[src/rtl/dmem_lsu_ctrl.sv]
// Load/store sequencer for a word-wide, synchronous-read data memory.
// Accepts one request at a time, decodes RISC-V funct3 for byte, half and
// word accesses, merges sub-word stores into the existing word and
// sign/zero-extends loads. Bad accesses are answered without touching memory.
module dmem_lsu_ctrl #(
  parameter int MEM_WORDS = 64
) (
  input  logic        clk,
  input  logic        rst,
  input  logic        req_valid,
  output logic        req_ready,
  input  logic        req_we,
  input  logic [2:0]  req_funct3,
  input  logic [31:0] req_addr,
  input  logic [31:0] req_wdata,
  output logic        resp_valid,
  output logic        resp_err,
  output logic [31:0] resp_rdata,
  output logic        mem_we,
  output logic [31:0] mem_a,
  output logic [31:0] mem_wd,
  input  logic [31:0] mem_rd
);

  localparam logic [31:0] LP_WORDS = 32'(MEM_WORDS);

  typedef enum logic [2:0] {
    S_IDLE,
    S_READ,
    S_LOAD,
    S_MERGE,
    S_WRITE,
    S_RESP
  } state_t;

  state_t      r_state;
  logic        r_req_ready;
  logic        r_resp_valid;
  logic        r_resp_err;
  logic [31:0] r_resp_rdata;
  logic [31:0] r_mem_a;
  logic [31:0] r_mem_wd;
  logic        r_we;
  logic [2:0]  r_funct3;
  logic [1:0]  r_lane;
  logic [15:0] r_wdata;

  logic        w_f3_ok;
  logic        w_misaligned;
  logic        w_out_of_range;
  logic        w_err;
  logic [4:0]  w_shift;
  logic [31:0] w_rd_shifted;
  logic [7:0]  w_byte;
  logic [15:0] w_half;
  logic [31:0] w_load;
  logic [31:0] w_mask;
  logic [31:0] w_ins;
  logic [31:0] w_merged;

  // Classify the incoming request; funct3 legality outranks alignment, which outranks range.
  always_comb begin
    w_f3_ok = 1'b0;
    if (req_we) begin
      w_f3_ok = (req_funct3 == 3'b000) || (req_funct3 == 3'b001) || (req_funct3 == 3'b010);
    end else begin
      w_f3_ok = (req_funct3 == 3'b000) || (req_funct3 == 3'b001) || (req_funct3 == 3'b010) ||
                (req_funct3 == 3'b100) || (req_funct3 == 3'b101);
    end
    w_misaligned   = ((req_funct3[1:0] == 2'b01) && req_addr[0]) ||
                     ((req_funct3[1:0] == 2'b10) && (req_addr[1:0] != 2'b00));
    w_out_of_range = ({2'b00, req_addr[31:2]} >= LP_WORDS);
    w_err          = !w_f3_ok || w_misaligned || w_out_of_range;
  end

  // Extract and extend the addressed lane of the returned memory word.
  always_comb begin
    w_shift      = {r_lane, 3'b000};
    w_rd_shifted = mem_rd >> w_shift;
    w_byte       = w_rd_shifted[7:0];
    w_half       = r_lane[1] ? mem_rd[31:16] : mem_rd[15:0];
    case (r_funct3)
      3'b000:  w_load = {{24{w_byte[7]}}, w_byte};
      3'b001:  w_load = {{16{w_half[15]}}, w_half};
      3'b100:  w_load = {24'h000000, w_byte};
      3'b101:  w_load = {16'h0000, w_half};
      default: w_load = mem_rd;
    endcase
  end

  // Replace the addressed byte/half of the returned word with the store data.
  always_comb begin
    if (r_funct3[1:0] == 2'b00) begin
      w_mask = 32'h0000_00FF << w_shift;
      w_ins  = {24'h000000, r_wdata[7:0]} << w_shift;
    end else begin
      w_mask = 32'h0000_FFFF << {r_lane[1], 4'b0000};
      w_ins  = {16'h0000, r_wdata} << {r_lane[1], 4'b0000};
    end
    w_merged = (mem_rd & ~w_mask) | (w_ins & w_mask);
  end

  // Request sequencer with registered handshake, response and memory outputs.
  always_ff @(posedge clk) begin
    if (rst) begin
      r_state      <= S_IDLE;
      r_req_ready  <= 1'b1;
      r_resp_valid <= 1'b0;
      r_resp_err   <= 1'b0;
      r_resp_rdata <= 32'h0;
      r_mem_a      <= 32'h0;
      r_mem_wd     <= 32'h0;
      r_we         <= 1'b0;
      r_funct3     <= 3'b000;
      r_lane       <= 2'b00;
      r_wdata      <= 16'h0;
    end else begin
      case (r_state)
        S_IDLE: begin
          if (req_valid) begin
            r_req_ready <= 1'b0;
            r_we        <= req_we;
            r_funct3    <= req_funct3;
            r_lane      <= req_addr[1:0];
            r_wdata     <= req_wdata[15:0];
            r_mem_a     <= {req_addr[31:2], 2'b00};
            if (w_err) begin
              r_resp_valid <= 1'b1;
              r_resp_err   <= 1'b1;
              r_resp_rdata <= 32'h0;
              r_state      <= S_RESP;
            end else if (req_we && (req_funct3 == 3'b010)) begin
              r_mem_wd <= req_wdata;
              r_state  <= S_WRITE;
            end else begin
              r_state <= S_READ;
            end
          end
        end
        S_READ: begin
          r_state <= r_we ? S_MERGE : S_LOAD;
        end
        S_LOAD: begin
          r_resp_valid <= 1'b1;
          r_resp_err   <= 1'b0;
          r_resp_rdata <= w_load;
          r_state      <= S_RESP;
        end
        S_MERGE: begin
          r_mem_wd <= w_merged;
          r_state  <= S_WRITE;
        end
        S_WRITE: begin
          r_resp_valid <= 1'b1;
          r_resp_err   <= 1'b0;
          r_resp_rdata <= 32'h0;
          r_state      <= S_RESP;
        end
        S_RESP: begin
          r_resp_valid <= 1'b0;
          r_req_ready  <= 1'b1;
          r_state      <= S_IDLE;
        end
        default: begin
          r_resp_valid <= 1'b0;
          r_req_ready  <= 1'b1;
          r_state      <= S_IDLE;
        end
      endcase
    end
  end

  // Write enable is gated by reset so a reset cycle can never commit a store.
  assign mem_we     = (r_state == S_WRITE) && !rst;
  assign mem_a      = r_mem_a;
  assign mem_wd     = r_mem_wd;
  assign req_ready  = r_req_ready;
  assign resp_valid = r_resp_valid;
  assign resp_err   = r_resp_err;
  assign resp_rdata = r_resp_rdata;

endmodule

[config.mk]
export PLATFORM = asap7
export DESIGN_NAME = dmem_lsu_ctrl
export DESIGN_NICKNAME = d
export VERILOG_FILES = /design/src/rtl/dmem_lsu_ctrl.sv
export SDC_FILE = /design/constraint.sdc
export NUM_CORES = 1
export LEC_CHECK = 0
export BUFFER_PORTS_ARGS = -buffer_cell BUFx2_ASAP7_75t_R
export CORE_UTILIZATION = 50
export CORNER = WC
export CTS_CLUSTER_SIZE = 12
export DETAILED_ROUTE_END_ITERATION = 6
export GPL_TIMING_DRIVEN = 0
export PLACE_DENSITY = 0.83
export SYNTH_ARGS = -nofsm -noshare
export SYNTH_HDL_FRONTEND = slang
export SYNTH_SLANG_ARGS = --single-unit
[constraint.sdc]
# times in ps, capacitances in fF
create_clock -name clk -period 461 [get_ports clk]
set_input_delay 92.2 -clock clk [delete_from_list [all_inputs] [get_ports clk]]
set_output_delay 92.2 -clock clk [all_outputs]
set_load 0.5 [all_outputs]
# Yosys cells after proc, flatten, opt, wreduce, memory -nomap -nowiden
# Index checks and enable logic that the tools add are counted.
[op_classes]
n_lt_le_gt_ge = 1
eq_ne = 17
shifts = 5
mux = 23
bitwise_logic = 6
reduce_logical = 30
[ops]
columns = ["operator", "n"]
rows = [
  ["two-way mux 32 bit", 7],
  ["one-hot mux 32 bit (4 select lines)", 1],
  ["one-hot mux 32 bit (3 select lines)", 1],
  ["bitwise AND 32 bit", 2],
  ["one-hot mux 32 bit (2 select lines)", 1],
  ["inverter 32 bit", 1],
  ["bitwise OR 32 bit", 1],
  ["left shift 16 x 5 -> 32 bit", 1],
  ["left shift 16 x 5 -> 32 bit, first input constant", 1],
  ["left shift 8 x 5 -> 32 bit", 1],
  ["left shift 8 x 5 -> 32 bit, first input constant", 1],
  ["right shift 32 x 5 -> 8 bit", 1],
  ["greater-or-equal comparator 30 x 7 -> 1 bit, second input constant", 1],
  ["two-way mux 16 bit", 1],
  ["== test 3 bit, second input constant", 5],
  ["one-hot mux 3 bit (4 select lines)", 1],
  ["== test 3 x 1 -> 1 bit, second input constant", 3],
  ["== test 3 x 2 -> 1 bit, second input constant", 3],
  ["logical NOT 3 bit", 3],
  ["two-way mux 3 bit", 3],
  ["AND reduction 3 bit", 3],
  ["inequality test 2 bit, second input constant", 4],
  ["logical OR 1 bit", 7],
  ["nonzero test 2 bit", 3],
  ["14 further kinds", 26],
]
[word_totals]
register_bits = 122
in_bits = 103
out_inout_bits = 100
wordCells = 93

# Depth between registers and ports, before layout
# Gate-level depths: netlist of the first run.
[depth]
word_depth = 12
ltp_mapped = 9
depth_no_buf = 5

# Worst setup path after synthesis of the first run
# No wires, ideal clock.
[synth_timing]
path_type = "input to register"
from = "input req_addr[29]"
to = "register r_mem_wd[15], in the netlist mem_wd[15]"
setup_ps = 30.0
arrival_ps = 418.6
path_slack_ps = 12.4
path_stages = 7
cell_sequence = "OR4x1 > OR3x1 > OR5x1 > BUFx6f > BUFx3 > AO221x1 > OAI21x1"
[synth_between]
elab_chain_len = 4
[synth_lines]
columns = ["element", "line_no", "rtl"]
rows = [
  ["start: declaration", "14", "input logic [31:0] req_addr,"],
  ["greater-or-equal comparator 30 x 7 -> 1 bit", "72", "w_out_of_range = ({2'b00, req_addr[31:2]} >= LP_WORDS);"],
  ["logical OR 1 bit", "73", "w_err = !w_f3_ok || w_misaligned || w_out_of_range;"],
  ["inequality test 2 bit (no source line)", "n/a", ""],
  ["AND reduction 4 bit (no source line)", "n/a", ""],
  ["end signal: assignment", "133", "r_mem_wd <= req_wdata;"],
  ["end signal: assignment", "150", "r_mem_wd <= w_merged;"],
  ["end: declaration", "42", "logic [31:0] r_mem_wd;"],
]
# Every way passes these cells.
# A chain may end at the register's enable or synchronous reset.

# Worst setup path after layout of the first run
[layout_timing]
from = "register r_state[1]"
to = "register r_resp_rdata[13], in the netlist resp_rdata[13]"
[layout_between]
elab_chain_len = 3
word_cells_on_any_way = 8
[layout_lines]
columns = ["element", "line_no", "rtl"]
rows = [
  ["start: declaration", "36", "state_t r_state;"],
  ["start signal: assignment", "141", "r_state <= r_we ? S_MERGE : S_LOAD;"],
  ["== test 3 bit, or another cell as far along", "118", "case (r_state)"],
  ["nonzero test 3 bit (no source line) or inequality test 2 bit (tied branches)", "n/a", ""],
  ["AND reduction 3 bit (no source line)", "n/a", ""],
  ["end signal: assignment", "146", "r_resp_rdata <= w_load;"],
  ["end: declaration", "40", "logic [31:0] r_resp_rdata;"],
]
# Parallel ways exist; a longest one is shown, timed or not.

==> impl_metrics.tcl, run 1 <==
set metrics [dict create \
    wl_um 2870 \
    criticalPathCategory "reg -> reg" \
    crit_fanout 6 \
    yosysWarningCount 1 \
    whs_ps 15.7 \
    fp.dieH_um 16.8 \
    hpwl_um 2270 \
    crit_arrival_ps 561 \
    synth_area_per_cell_um2 0.121 \
    m3_usage 0.237 \
    grt_pass1_vias 8451 \
    timing.rr.start "r_state[1]" \
    regToRegSetupSlack_ps 5 \
    dr.first_iter.drc_count 218 \
    cts_inserted_buffers 17 \
    via_count 9212 \
    fillers 1094 \
    tightest_slew_ps 113 \
    crit_path_start_kind "flop" \
    h-tree-depth 4 \
    cts_tree "done" \
    diodes 0 \
    whs_path_depth 3 \
    clockBufferDepth 2 \
    cts_sinks 122 \
    synth_area_um2 109 \
    grt_util_all_layers 0.121 \
    slew_viol_final 0 \
    async_flop_share 0 \
    die-area_um2 281 \
    viasPerCell 7.38 \
    synth.yosys.seq_area_share 0.326 \
    fmax_ghz 2.19 \
    r2r_end "resp_rdata[13]" \
    setup_violations 0 \
    cp-end-kind "flop" \
    clock_skew_ps 7.24 \
    postPlaceCellArea_um2 127 \
    hold_viol 0 \
    pre_cts_slack_ps -54.6 \
    route.detailed.drc 0 \
    use_m4 0.0502 \
    nets 1230 \
    syn_to_final_growth_pct 22.9 \
    overflow 0 \
    core-area_um2 215 \
    wl_per_cell_um 2.30 \
    stdcell_area_um2 134 \
    synth_cell_type_count 34 \
    p_per_area_mw_per_mm2 6780 \
    maxCapViolCount 0 \
    status "finished, final reports clean" \
    use_m2 0.269 \
    gp_congestion 0.608 \
    ios 203 \
    relSlewSlack 0.648 \
    cts_hold_buf 0 \
    top_usage_layer "M2" \
    fp.dieW_um 16.8 \
    rows 54 \
    setup_ws_ps 4.75 \
    root_buffer "BUFx4" \
    crit_required_ps 565 \
    ys_ff_latch 122 \
    grt_pass1_wl_um 4320 \
    fin_crit_sh 0.990 \
    holdPathEnd "mem_wd[13]" \
    syn_inst 902 \
    min_from "req_wdata[13]" \
    fin_crit_ps 456 \
    clock_latency_ps 124 \
    leakage_nw 1760 \
    drive_gt1_frac 0.492 \
    drt_pass1_iterations 4 \
    synth_ff_type "DFFHQNx1" \
    start_util 0.507 \
    hp-class "in -> reg" \
    ir_worst_vdd_mv 2.44 \
    ff2ff_path_depth 7 \
    clkTransAtPathRegs_ps 23 \
    antenna_left 0 \
    grt_max_degree 17 \
    total_power_mw 0.909 \
    io_buffers 200 \
]
## placed cells by master (no fill, tap or decap), types with 18 or more instances in the layout
cell type,count
AO32x1,34
OR2x2,18
OAI21x1,24
INVx1,120
NOR2x1,19
DFFHQNx1,122
AO21x1,89
BUFx2,351
NAND2x1,37
AOI211x1,48
OA211x2,84
## worst max path at each step
stage                endpoint         start  depth (start not counted)
4_1_cts             mem_wd[1]    r_state[1]                          8
2_1_floorplan      mem_wd[15]  req_addr[29]                          7
3_5_place_dp   resp_rdata[12]  req_addr[29]                          8
5_1_grt        resp_rdata[13]    r_state[1]                          7
6_report       resp_rdata[13]    r_state[1]                          7
3_3_place_gp    resp_rdata[5]  req_addr[29]                          8
## sequential cells by signal (all words and copies together), names as in the netlist
name	cells
mem_a	30
mem_wd	32
r_funct3	3
r_lane	2
r_state	3
r_wdata	16
r_we	1
req_ready	1
resp_err	1
resp_rdata	32
resp_valid	1
## logic make-up after synthesis
| group | count (synthesis) | share of synthesized area |
|---|---|---|
| and+or+nand+nor | 150 | 0.134 |
| buffers and inverters | 292 | 0.166 |
| AOI/OAI and AO/OA | 336 | 0.372 |
| DFF | 122 | 0.326 |
| other | 1 | 0.000401 |
| xor gates and xnor gates | 1 | 0.00147 |
## power by group
group / switching (mW) / internal (mW)
Sequential: 0.0112 / 0.288
Combinational: 0.147 / 0.152
Clock: 0.119 / 0.190
## repair_timing
item,in CTS,in global routing
pin swaps,1,3
cloned,0,1
setup buffers,0,4
gates resized for setup,7,12
setup endpoints to repair,43,38
## layer usage
metal	share of wire	up-vias	routed length, um
M1	-	3533	-
M2	0.33	4770	947
M3	0.47	776	1340
M4	0.16	131	454
M5	0.042	2	120
M6	0.0010	0	3
M7	0	-	0
## metrics by stage
step | util | std cells | TNS [ps]
after floorplan | - | 903 | 0
after global placement | 0.590 | 1211 | -1831
after detailed placement | 0.590 | 1211 | -1904
after CTS | 0.621 | 1243 | -13.0
after global routing | 0.624 | 1248 | -2.66
final | 0.624 | 1248 | 0
## area by class of cell
class / instances / area (um2) / area share
Tap cell: 108 / 3.15 / 0.0235
Multi-Input combinational cell: 487 / 55.4 / 0.413
Buffer: 169 / 13.0 / 0.0973
Inverter: 123 / 5.42 / 0.0405
Tie cell: 2 / 0.0875 / 0.000653
Timing Repair Buffer: 205 / 15.0 / 0.112
Sequential cell: 122 / 35.6 / 0.265
Clock inverter: 11 / 1.55 / 0.0115
Clock buffer: 21 / 4.88 / 0.0364
## critical path: stages (launching register included)
cell      delay (ps)
DFFHQNx1          95
NAND2x1           38
OR2x2             46
OR4x1             76
AOI21x1           57
BUFx3             51
AO32x1            41
BUFx2             28
## cells in the mapped netlist, types with 3 or more instances
master / count / share of area
AO21x1: 89 / 0.071
NAND3x1: 15 / 0.022
AO32x1: 34 / 0.036
NOR2x1: 19 / 0.015
OA211x2: 84 / 0.090
OAI21x1: 24 / 0.026
OA21x2: 17 / 0.016
DFFHQNx1: 122 / 0.33
AOI21x1: 5 / 0.0053
OR3x1: 14 / 0.011
OA222x2: 7 / 0.011
INVx1: 123 / 0.049
BUFx3: 10 / 0.0080
AND3x1: 14 / 0.011
NAND2x2: 3 / 0.0040
AND2x2: 16 / 0.013
AOI211x1: 48 / 0.077
BUFx2: 155 / 0.10
AO221x1: 4 / 0.0053
NAND2x1: 37 / 0.030
AO22x1: 17 / 0.020
OR4x1: 9 / 0.0084
OR2x2: 18 / 0.014
Power figures use the tool's default switching activity.
==> inputs of run 2 (changes only) <==
--- a/config.mk
+++ b/config.mk
@@ -12,6 +12,8 @@
 export DETAILED_ROUTE_END_ITERATION = 6
 export GPL_TIMING_DRIVEN = 0
 export PLACE_DENSITY = 0.83
+export REMOVE_ABC_BUFFERS = 1
 export SYNTH_ARGS = -nofsm -noshare
 export SYNTH_HDL_FRONTEND = slang
 export SYNTH_SLANG_ARGS = --single-unit
+export TNS_END_PERCENT = 5
==> run 2 against run 1 <==
Net effect:
- the run now ends with negative setup slack unresolved
- register-to-register slack worse by 16 ps
- design area decreased by 2.2%
- final cell count decreased by 8.8%
- critical path type unchanged
- clock power up 6.5%
- largest cell class unchanged
==> impl_metrics.tcl, run 2 (synthesized netlist as in run 1, its figures left out) <==
set metrics [dict create \
    status "complete, but fails checks" \
    violations "negative setup slack" \
    setup_violations 11 \
    regToRegSetupSlack_ps -11 \
    tightest_slew_ps 277 \
    crit_top_cell "BUFx12f" \
    total_power_mw 0.920 \
    whs_ps 13.5 \
    route.m3.wl_um 1320 \
    fin_cells 1138 \
    maxCapViolCount 0 \
    crit_arrival_ps 569 \
    criticalPathCategory "reg -> reg" \
    nets 1120 \
    cp_slowest_cell "DFFHQNx2" \
    crit_path_start_kind "flop" \
    setup_ws_ps -11.2 \
    cp-end-kind "flop" \
    clock_skew_ps 8.63 \
    gp_congestion 0.587 \
    syn_to_final_growth_pct 20.2 \
    fmax_ghz 2.12 \
    crit_path_max_incr_delay_ps 102 \
    die-area_um2 281 \
    p_per_area_mw_per_mm2 7010 \
    fin_crit_ps 472 \
    timing.rr.start "r_state[1]" \
    hold_viol 0 \
    grt_util_all_layers 0.121 \
    diodes 0 \
    cts_hold_buf 0 \
    antenna_left 0 \
    clkTransAtPathRegs_ps 24 \
    route.detailed.drc 0 \
    viasPerCell 7.80 \
    postPlaceCellArea_um2 120 \
    clock_latency_ps 124 \
    dr.first_iter.drc_count 257 \
    layout_commonest_cell "BUFx2" \
    hpwl_um 2000 \
    crit_required_ps 557 \
    dpl.cell_count 1077 \
    dr_wl_m4_um 420 \
    rsz0062_at_grt "true" \
    stdcell_area_um2 131 \
    wl_um 2840 \
    path_cells "BUFx6f -> OR3x2 -> BUFx6f -> BUFx12f -> BUFx12f -> BUFx12f -> OR3x1 -> OA211x2 -> AOI211x1" \
    netSwitchingPower_mw 0.276 \
    drive_gt1_frac 0.453 \
    hp-class "in -> reg" \
    whs_path_depth 3 \
    rows 54 \
    multi_input_area_um2 55.8 \
    leakage_nw 1760 \
    ir_worst_vdd_mv 2.68 \
    crit_family "buffers and inverters" \
    pwr-share-clk 0.358 \
    seq_area_um2 35.7 \
    grt_pass1_vias 8097 \
    cts_sinks 122 \
    ff2ff_path_depth 9 \
    fp.dieW_um 16.8 \
    drt_pass1_iterations 4 \
    min_from "req_wdata[13]" \
    p_seq_frac 0.329 \
    fillers 1035 \
    crit_fanout 11 \
    grt_max_degree 48 \
    utilization 0.610 \
    slew_viol_final 0 \
    root_buffer "BUFx4" \
    worst-path-buf-inv 5 \
    mostFrequentLayoutCells "BUFx2 (216), INVx1 (119), DFFHQNx1 (115), AO21x1 (89), OA211x2 (84)" \
    combPwrFrac 0.313 \
    cts_tree "done" \
    p_sw_frac 0.301 \
    setup_tns_ps -41.1 \
    fp.dieH_um 16.8 \
    cts_inserted_buffers 17 \
    wl_per_cell_um 2.50 \
    grt_pass1_wl_um 4320 \
    io_buffers 200 \
    p_int_mw 0.641 \
    core-area_um2 215 \
    overflow 0 \
    clockBufferDepth 2 \
    pre_cts_slack_ps -311 \
    via_count 8881 \
    fin_crit_sh 1.02 \
    ios 203 \
    holdPathEnd "mem_wd[13]" \
    relSlewSlack 0.133 \
    m2_length_um 969 \
    start_util 0.507 \
    r2r_end "mem_wd[9]" \
    h-tree-depth 4 \
]
-- run 2: cell count changes in the layout (fill, tap and decap cells not counted), sizes merged --
cell	before	now
INV	132	130
BUF	395	287
-- run 2: power by group through the flow --
stage	clock (mW)	sequential, mW	combinational [mW]
after floorplan	0	0.317	0.181
after global placement	0	0.321	0.244
after detailed placement	0	0.317	0.263
after CTS	0.329	0.304	0.282
after global routing	0.340	0.304	0.299
final	0.329	0.303	0.288
-- run 2: final cells by class --
class,count,share of cell area
Tap cell,108,0.0240
Sequential cell,122,0.272
Clock buffer,23,0.0415
Multi-Input combinational cell,487,0.426
Inverter,123,0.0418
Tie cell,2,0.000667
Clock inverter,9,0.0107
Timing Repair Buffer,264,0.184
-- run 2: worst min-delay path, delay by kind of cell --
kind,cells,cell delay [ps]
AOI/OAI and AO/OA,2,39
buffers and inverters,1,26
-- run 2: how the worst max path moves through the flow --
stage,startpoint,end,slack (ps),depth (start not counted)
4_1_cts,r_state[2],mem_we,-10,5
3_5_place_dp,r_state[1],mem_wd[31],-311,11
5_1_grt,r_funct3[1],mem_wd[22],-16,9
3_3_place_gp,r_state[1],mem_wd[31],-781,5
6_report,r_state[1],mem_wd[9],-11,9
2_1_floorplan,r_state[1],mem_wd[31],-511,5
-- run 2: timing repair --
| action | 4_1_cts | 5_1_grt |
|---|---|---|
| setup buffers | 27 | 4 |
| pin swaps | 13 | 5 |
| hold endpoints to repair | 0 | 0 |
| gates resized for setup | 41 | 6 |
| endpoints found under the setup margin | 107 | 60 |
| gates cloned | 2 | 0 |
-- run 2: routing by layer --
layer	GRT usage	part of all wire
M2	0.264	0.34
M3	0.230	0.46
M4	0.0604	0.15
M5	0.0376	0.047
M6	0	0
M7	0	0
==> inputs of run 3 (changes only) <==
--- a/config.mk
+++ b/config.mk
@@ -12,7 +12,6 @@
 export DETAILED_ROUTE_END_ITERATION = 6
 export GPL_TIMING_DRIVEN = 0
 export PLACE_DENSITY = 0.83
-export REMOVE_ABC_BUFFERS = 1
 export SYNTH_ARGS = -nofsm -noshare
 export SYNTH_HDL_FRONTEND = slang
 export SYNTH_SLANG_ARGS = --single-unit
==> run 3 against run 2 <==
Net effect:
- the flow now finishes without violations
- clock skew is 0.73 ps lower
- critical path depth is 1 lower
- final cell count rose by 9.3%
- non-clock buffer count rose by 106
- largest cell class unchanged
- routed wire length increased by 1.1%
- clock power is 6.1% lower
- clock-buffer cell count fell by 2
- combinational power rose by 3%
- worst hold slack improved by 2.2 ps
- sequential share of layout area fell by 0.61 points
==> impl_metrics.tcl, run 3 (synthesized netlist as in run 1, its figures left out) <==
set metrics [dict create \
    clock_skew_ps 7.90 \
    nets 1226 \
    m2_length_um 956 \
    worst-path-buf-inv 4 \
    fin_crit_sh 0.990 \
    cts_tree "done" \
    crit_required_ps 576 \
    fin_cells 1244 \
    ff2ff_path_depth 8 \
    antenna_left 0 \
    seq_area_um2 35.6 \
    route.detailed.drc 0 \
    clkTransAtPathRegs_ps 24 \
    cp-end-kind "flop" \
    whs_path_depth 3 \
    crit_path_start_kind "flop" \
    fp.dieW_um 16.8 \
    rsz0062_at_grt "true" \
    syn_to_final_growth_pct 22.6 \
    h-tree-depth 4 \
    utilization 0.622 \
    crit_family "buffers and inverters" \
    setup_tns_ps 0 \
    multi_input_area_um2 55.4 \
    grt_max_degree 17 \
    via_count 9307 \
    whs_ps 15.6 \
    rows 54 \
    dr_wl_m4_um 442 \
    cts_sinks 122 \
    fmax_ghz 2.19 \
    clockBufferDepth 2 \
    leakage_nw 1760 \
    status "finished, final reports clean" \
    setup_ws_ps 4.50 \
    regToRegSetupSlack_ps 5 \
    viasPerCell 7.48 \
    die-area_um2 281 \
    diodes 0 \
    maxCapViolCount 0 \
    setup_violations 0 \
    pre_cts_slack_ps -54.6 \
    p_per_area_mw_per_mm2 6770 \
    relSlewSlack 0.650 \
    clock_latency_ps 125 \
    root_buffer "BUFx4" \
    core-area_um2 215 \
    hpwl_um 2270 \
    drive_gt1_frac 0.490 \
    min_from "req_wdata[13]" \
    hold_viol 0 \
    grt_util_all_layers 0.121 \
    cts_inserted_buffers 17 \
    route.m3.wl_um 1350 \
    hp-class "in -> reg" \
    dr.first_iter.drc_count 222 \
    ir_worst_vdd_mv 2.45 \
    grt_pass1_vias 8451 \
    slew_viol_final 0 \
    io_buffers 200 \
    crit_path_max_incr_delay_ps 96 \
    dpl.cell_count 1211 \
    worstSetupPathDepth 8 \
    drt_pass1_iterations 4 \
    crit_fanout 10 \
    mostFrequentLayoutCells "BUFx2 (348), DFFHQNx1 (122), INVx1 (120), AO21x1 (89), OA211x2 (84)" \
    tightest_slew_ps 112 \
    fp.dieH_um 16.8 \
    ios 203 \
    cp_slowest_cell "DFFHQNx1" \
    gp_congestion 0.608 \
    criticalPathCategory "reg -> reg" \
    fin_crit_ps 456 \
    fillers 1102 \
    grt_pass1_wl_um 4320 \
    layout_commonest_cell "BUFx2" \
    critPathLaunch "r_state[1]" \
    path_cells "BUFx6f -> OR3x1 -> BUFx2 -> BUFx4f -> BUFx4f -> AOI211x1 -> AOI211x1 -> AO21x1" \
    wl_um 2870 \
    wl_per_cell_um 2.31 \
    start_util 0.507 \
    timing.rr.start "r_state[1]" \
    crit_arrival_ps 571 \
    overflow 0 \
]
run 3: cell types whose count changed in the layout (fill, tap and decap cells not counted), moves of 3 or more:
cell	change
DFFHQNx2	-7
NAND2x1	+3
DFFHQNx1	+7
BUFx6f	-24
BUFx3	+5
NAND2x2	-3
BUFx4f	+6
BUFx12f	-10
BUFx2	+132
run 3: worst register-to-register path: cells and delay by family, from the launching register on:
family / cells / stage delay, ps
simple gates: 1 / 46
buf+inv: 4 / 192
flops: 1 / 96
compound gates: 3 / 113
run 3: stage by stage:
stage / total power, mW / instance area [um2]
final: 0.906 / 134
after global routing: 0.928 / 134
after CTS: 0.903 / 133
after detailed placement: 0.598 / 127
after global placement: 0.596 / 127
after floorplan: 0.533 / 109
run 3: repair_timing:
action                                  in CTS  in global routing
hold buffers                                 0                  0
hold endpoints to repair                     0                  0
pin swaps                                    1                  3
gates resized for setup                      7                 12
endpoints found under the setup margin      43                 38
setup buffers                                0                  1
run 3: power by group:
group | internal, mW | switching [mW]
registers | 0.288 | 0.0113
clock network | 0.190 | 0.119
logic | 0.150 | 0.147
run 3: cell type report:
class	count	share of cell area
timing repair buffer	201	0.110
tie	2	0.000654
inverter	123	0.0405
multi-input combinational	487	0.414
clock buffer	21	0.0365
tap	108	0.0235
sequential	122	0.266
clock inverter	11	0.0116
buffer	169	0.0978
run 3: path summary, 6_finish.rpt:
check,end
hold reg to reg,resp_err
setup reg to reg,mem_wd[1]
hold / removal,mem_wd[13]
setup / recovery,mem_wd[1]
run 3: layer usage:
layer  vias up  global-route usage  share of wire
M1        3525                   -              -
M3         762               0.237           0.47
M2        4881               0.269           0.33
M5           5              0.0370          0.043
M7           -                   0              0
M4         134              0.0502           0.15
M6           0                   0         0.0010
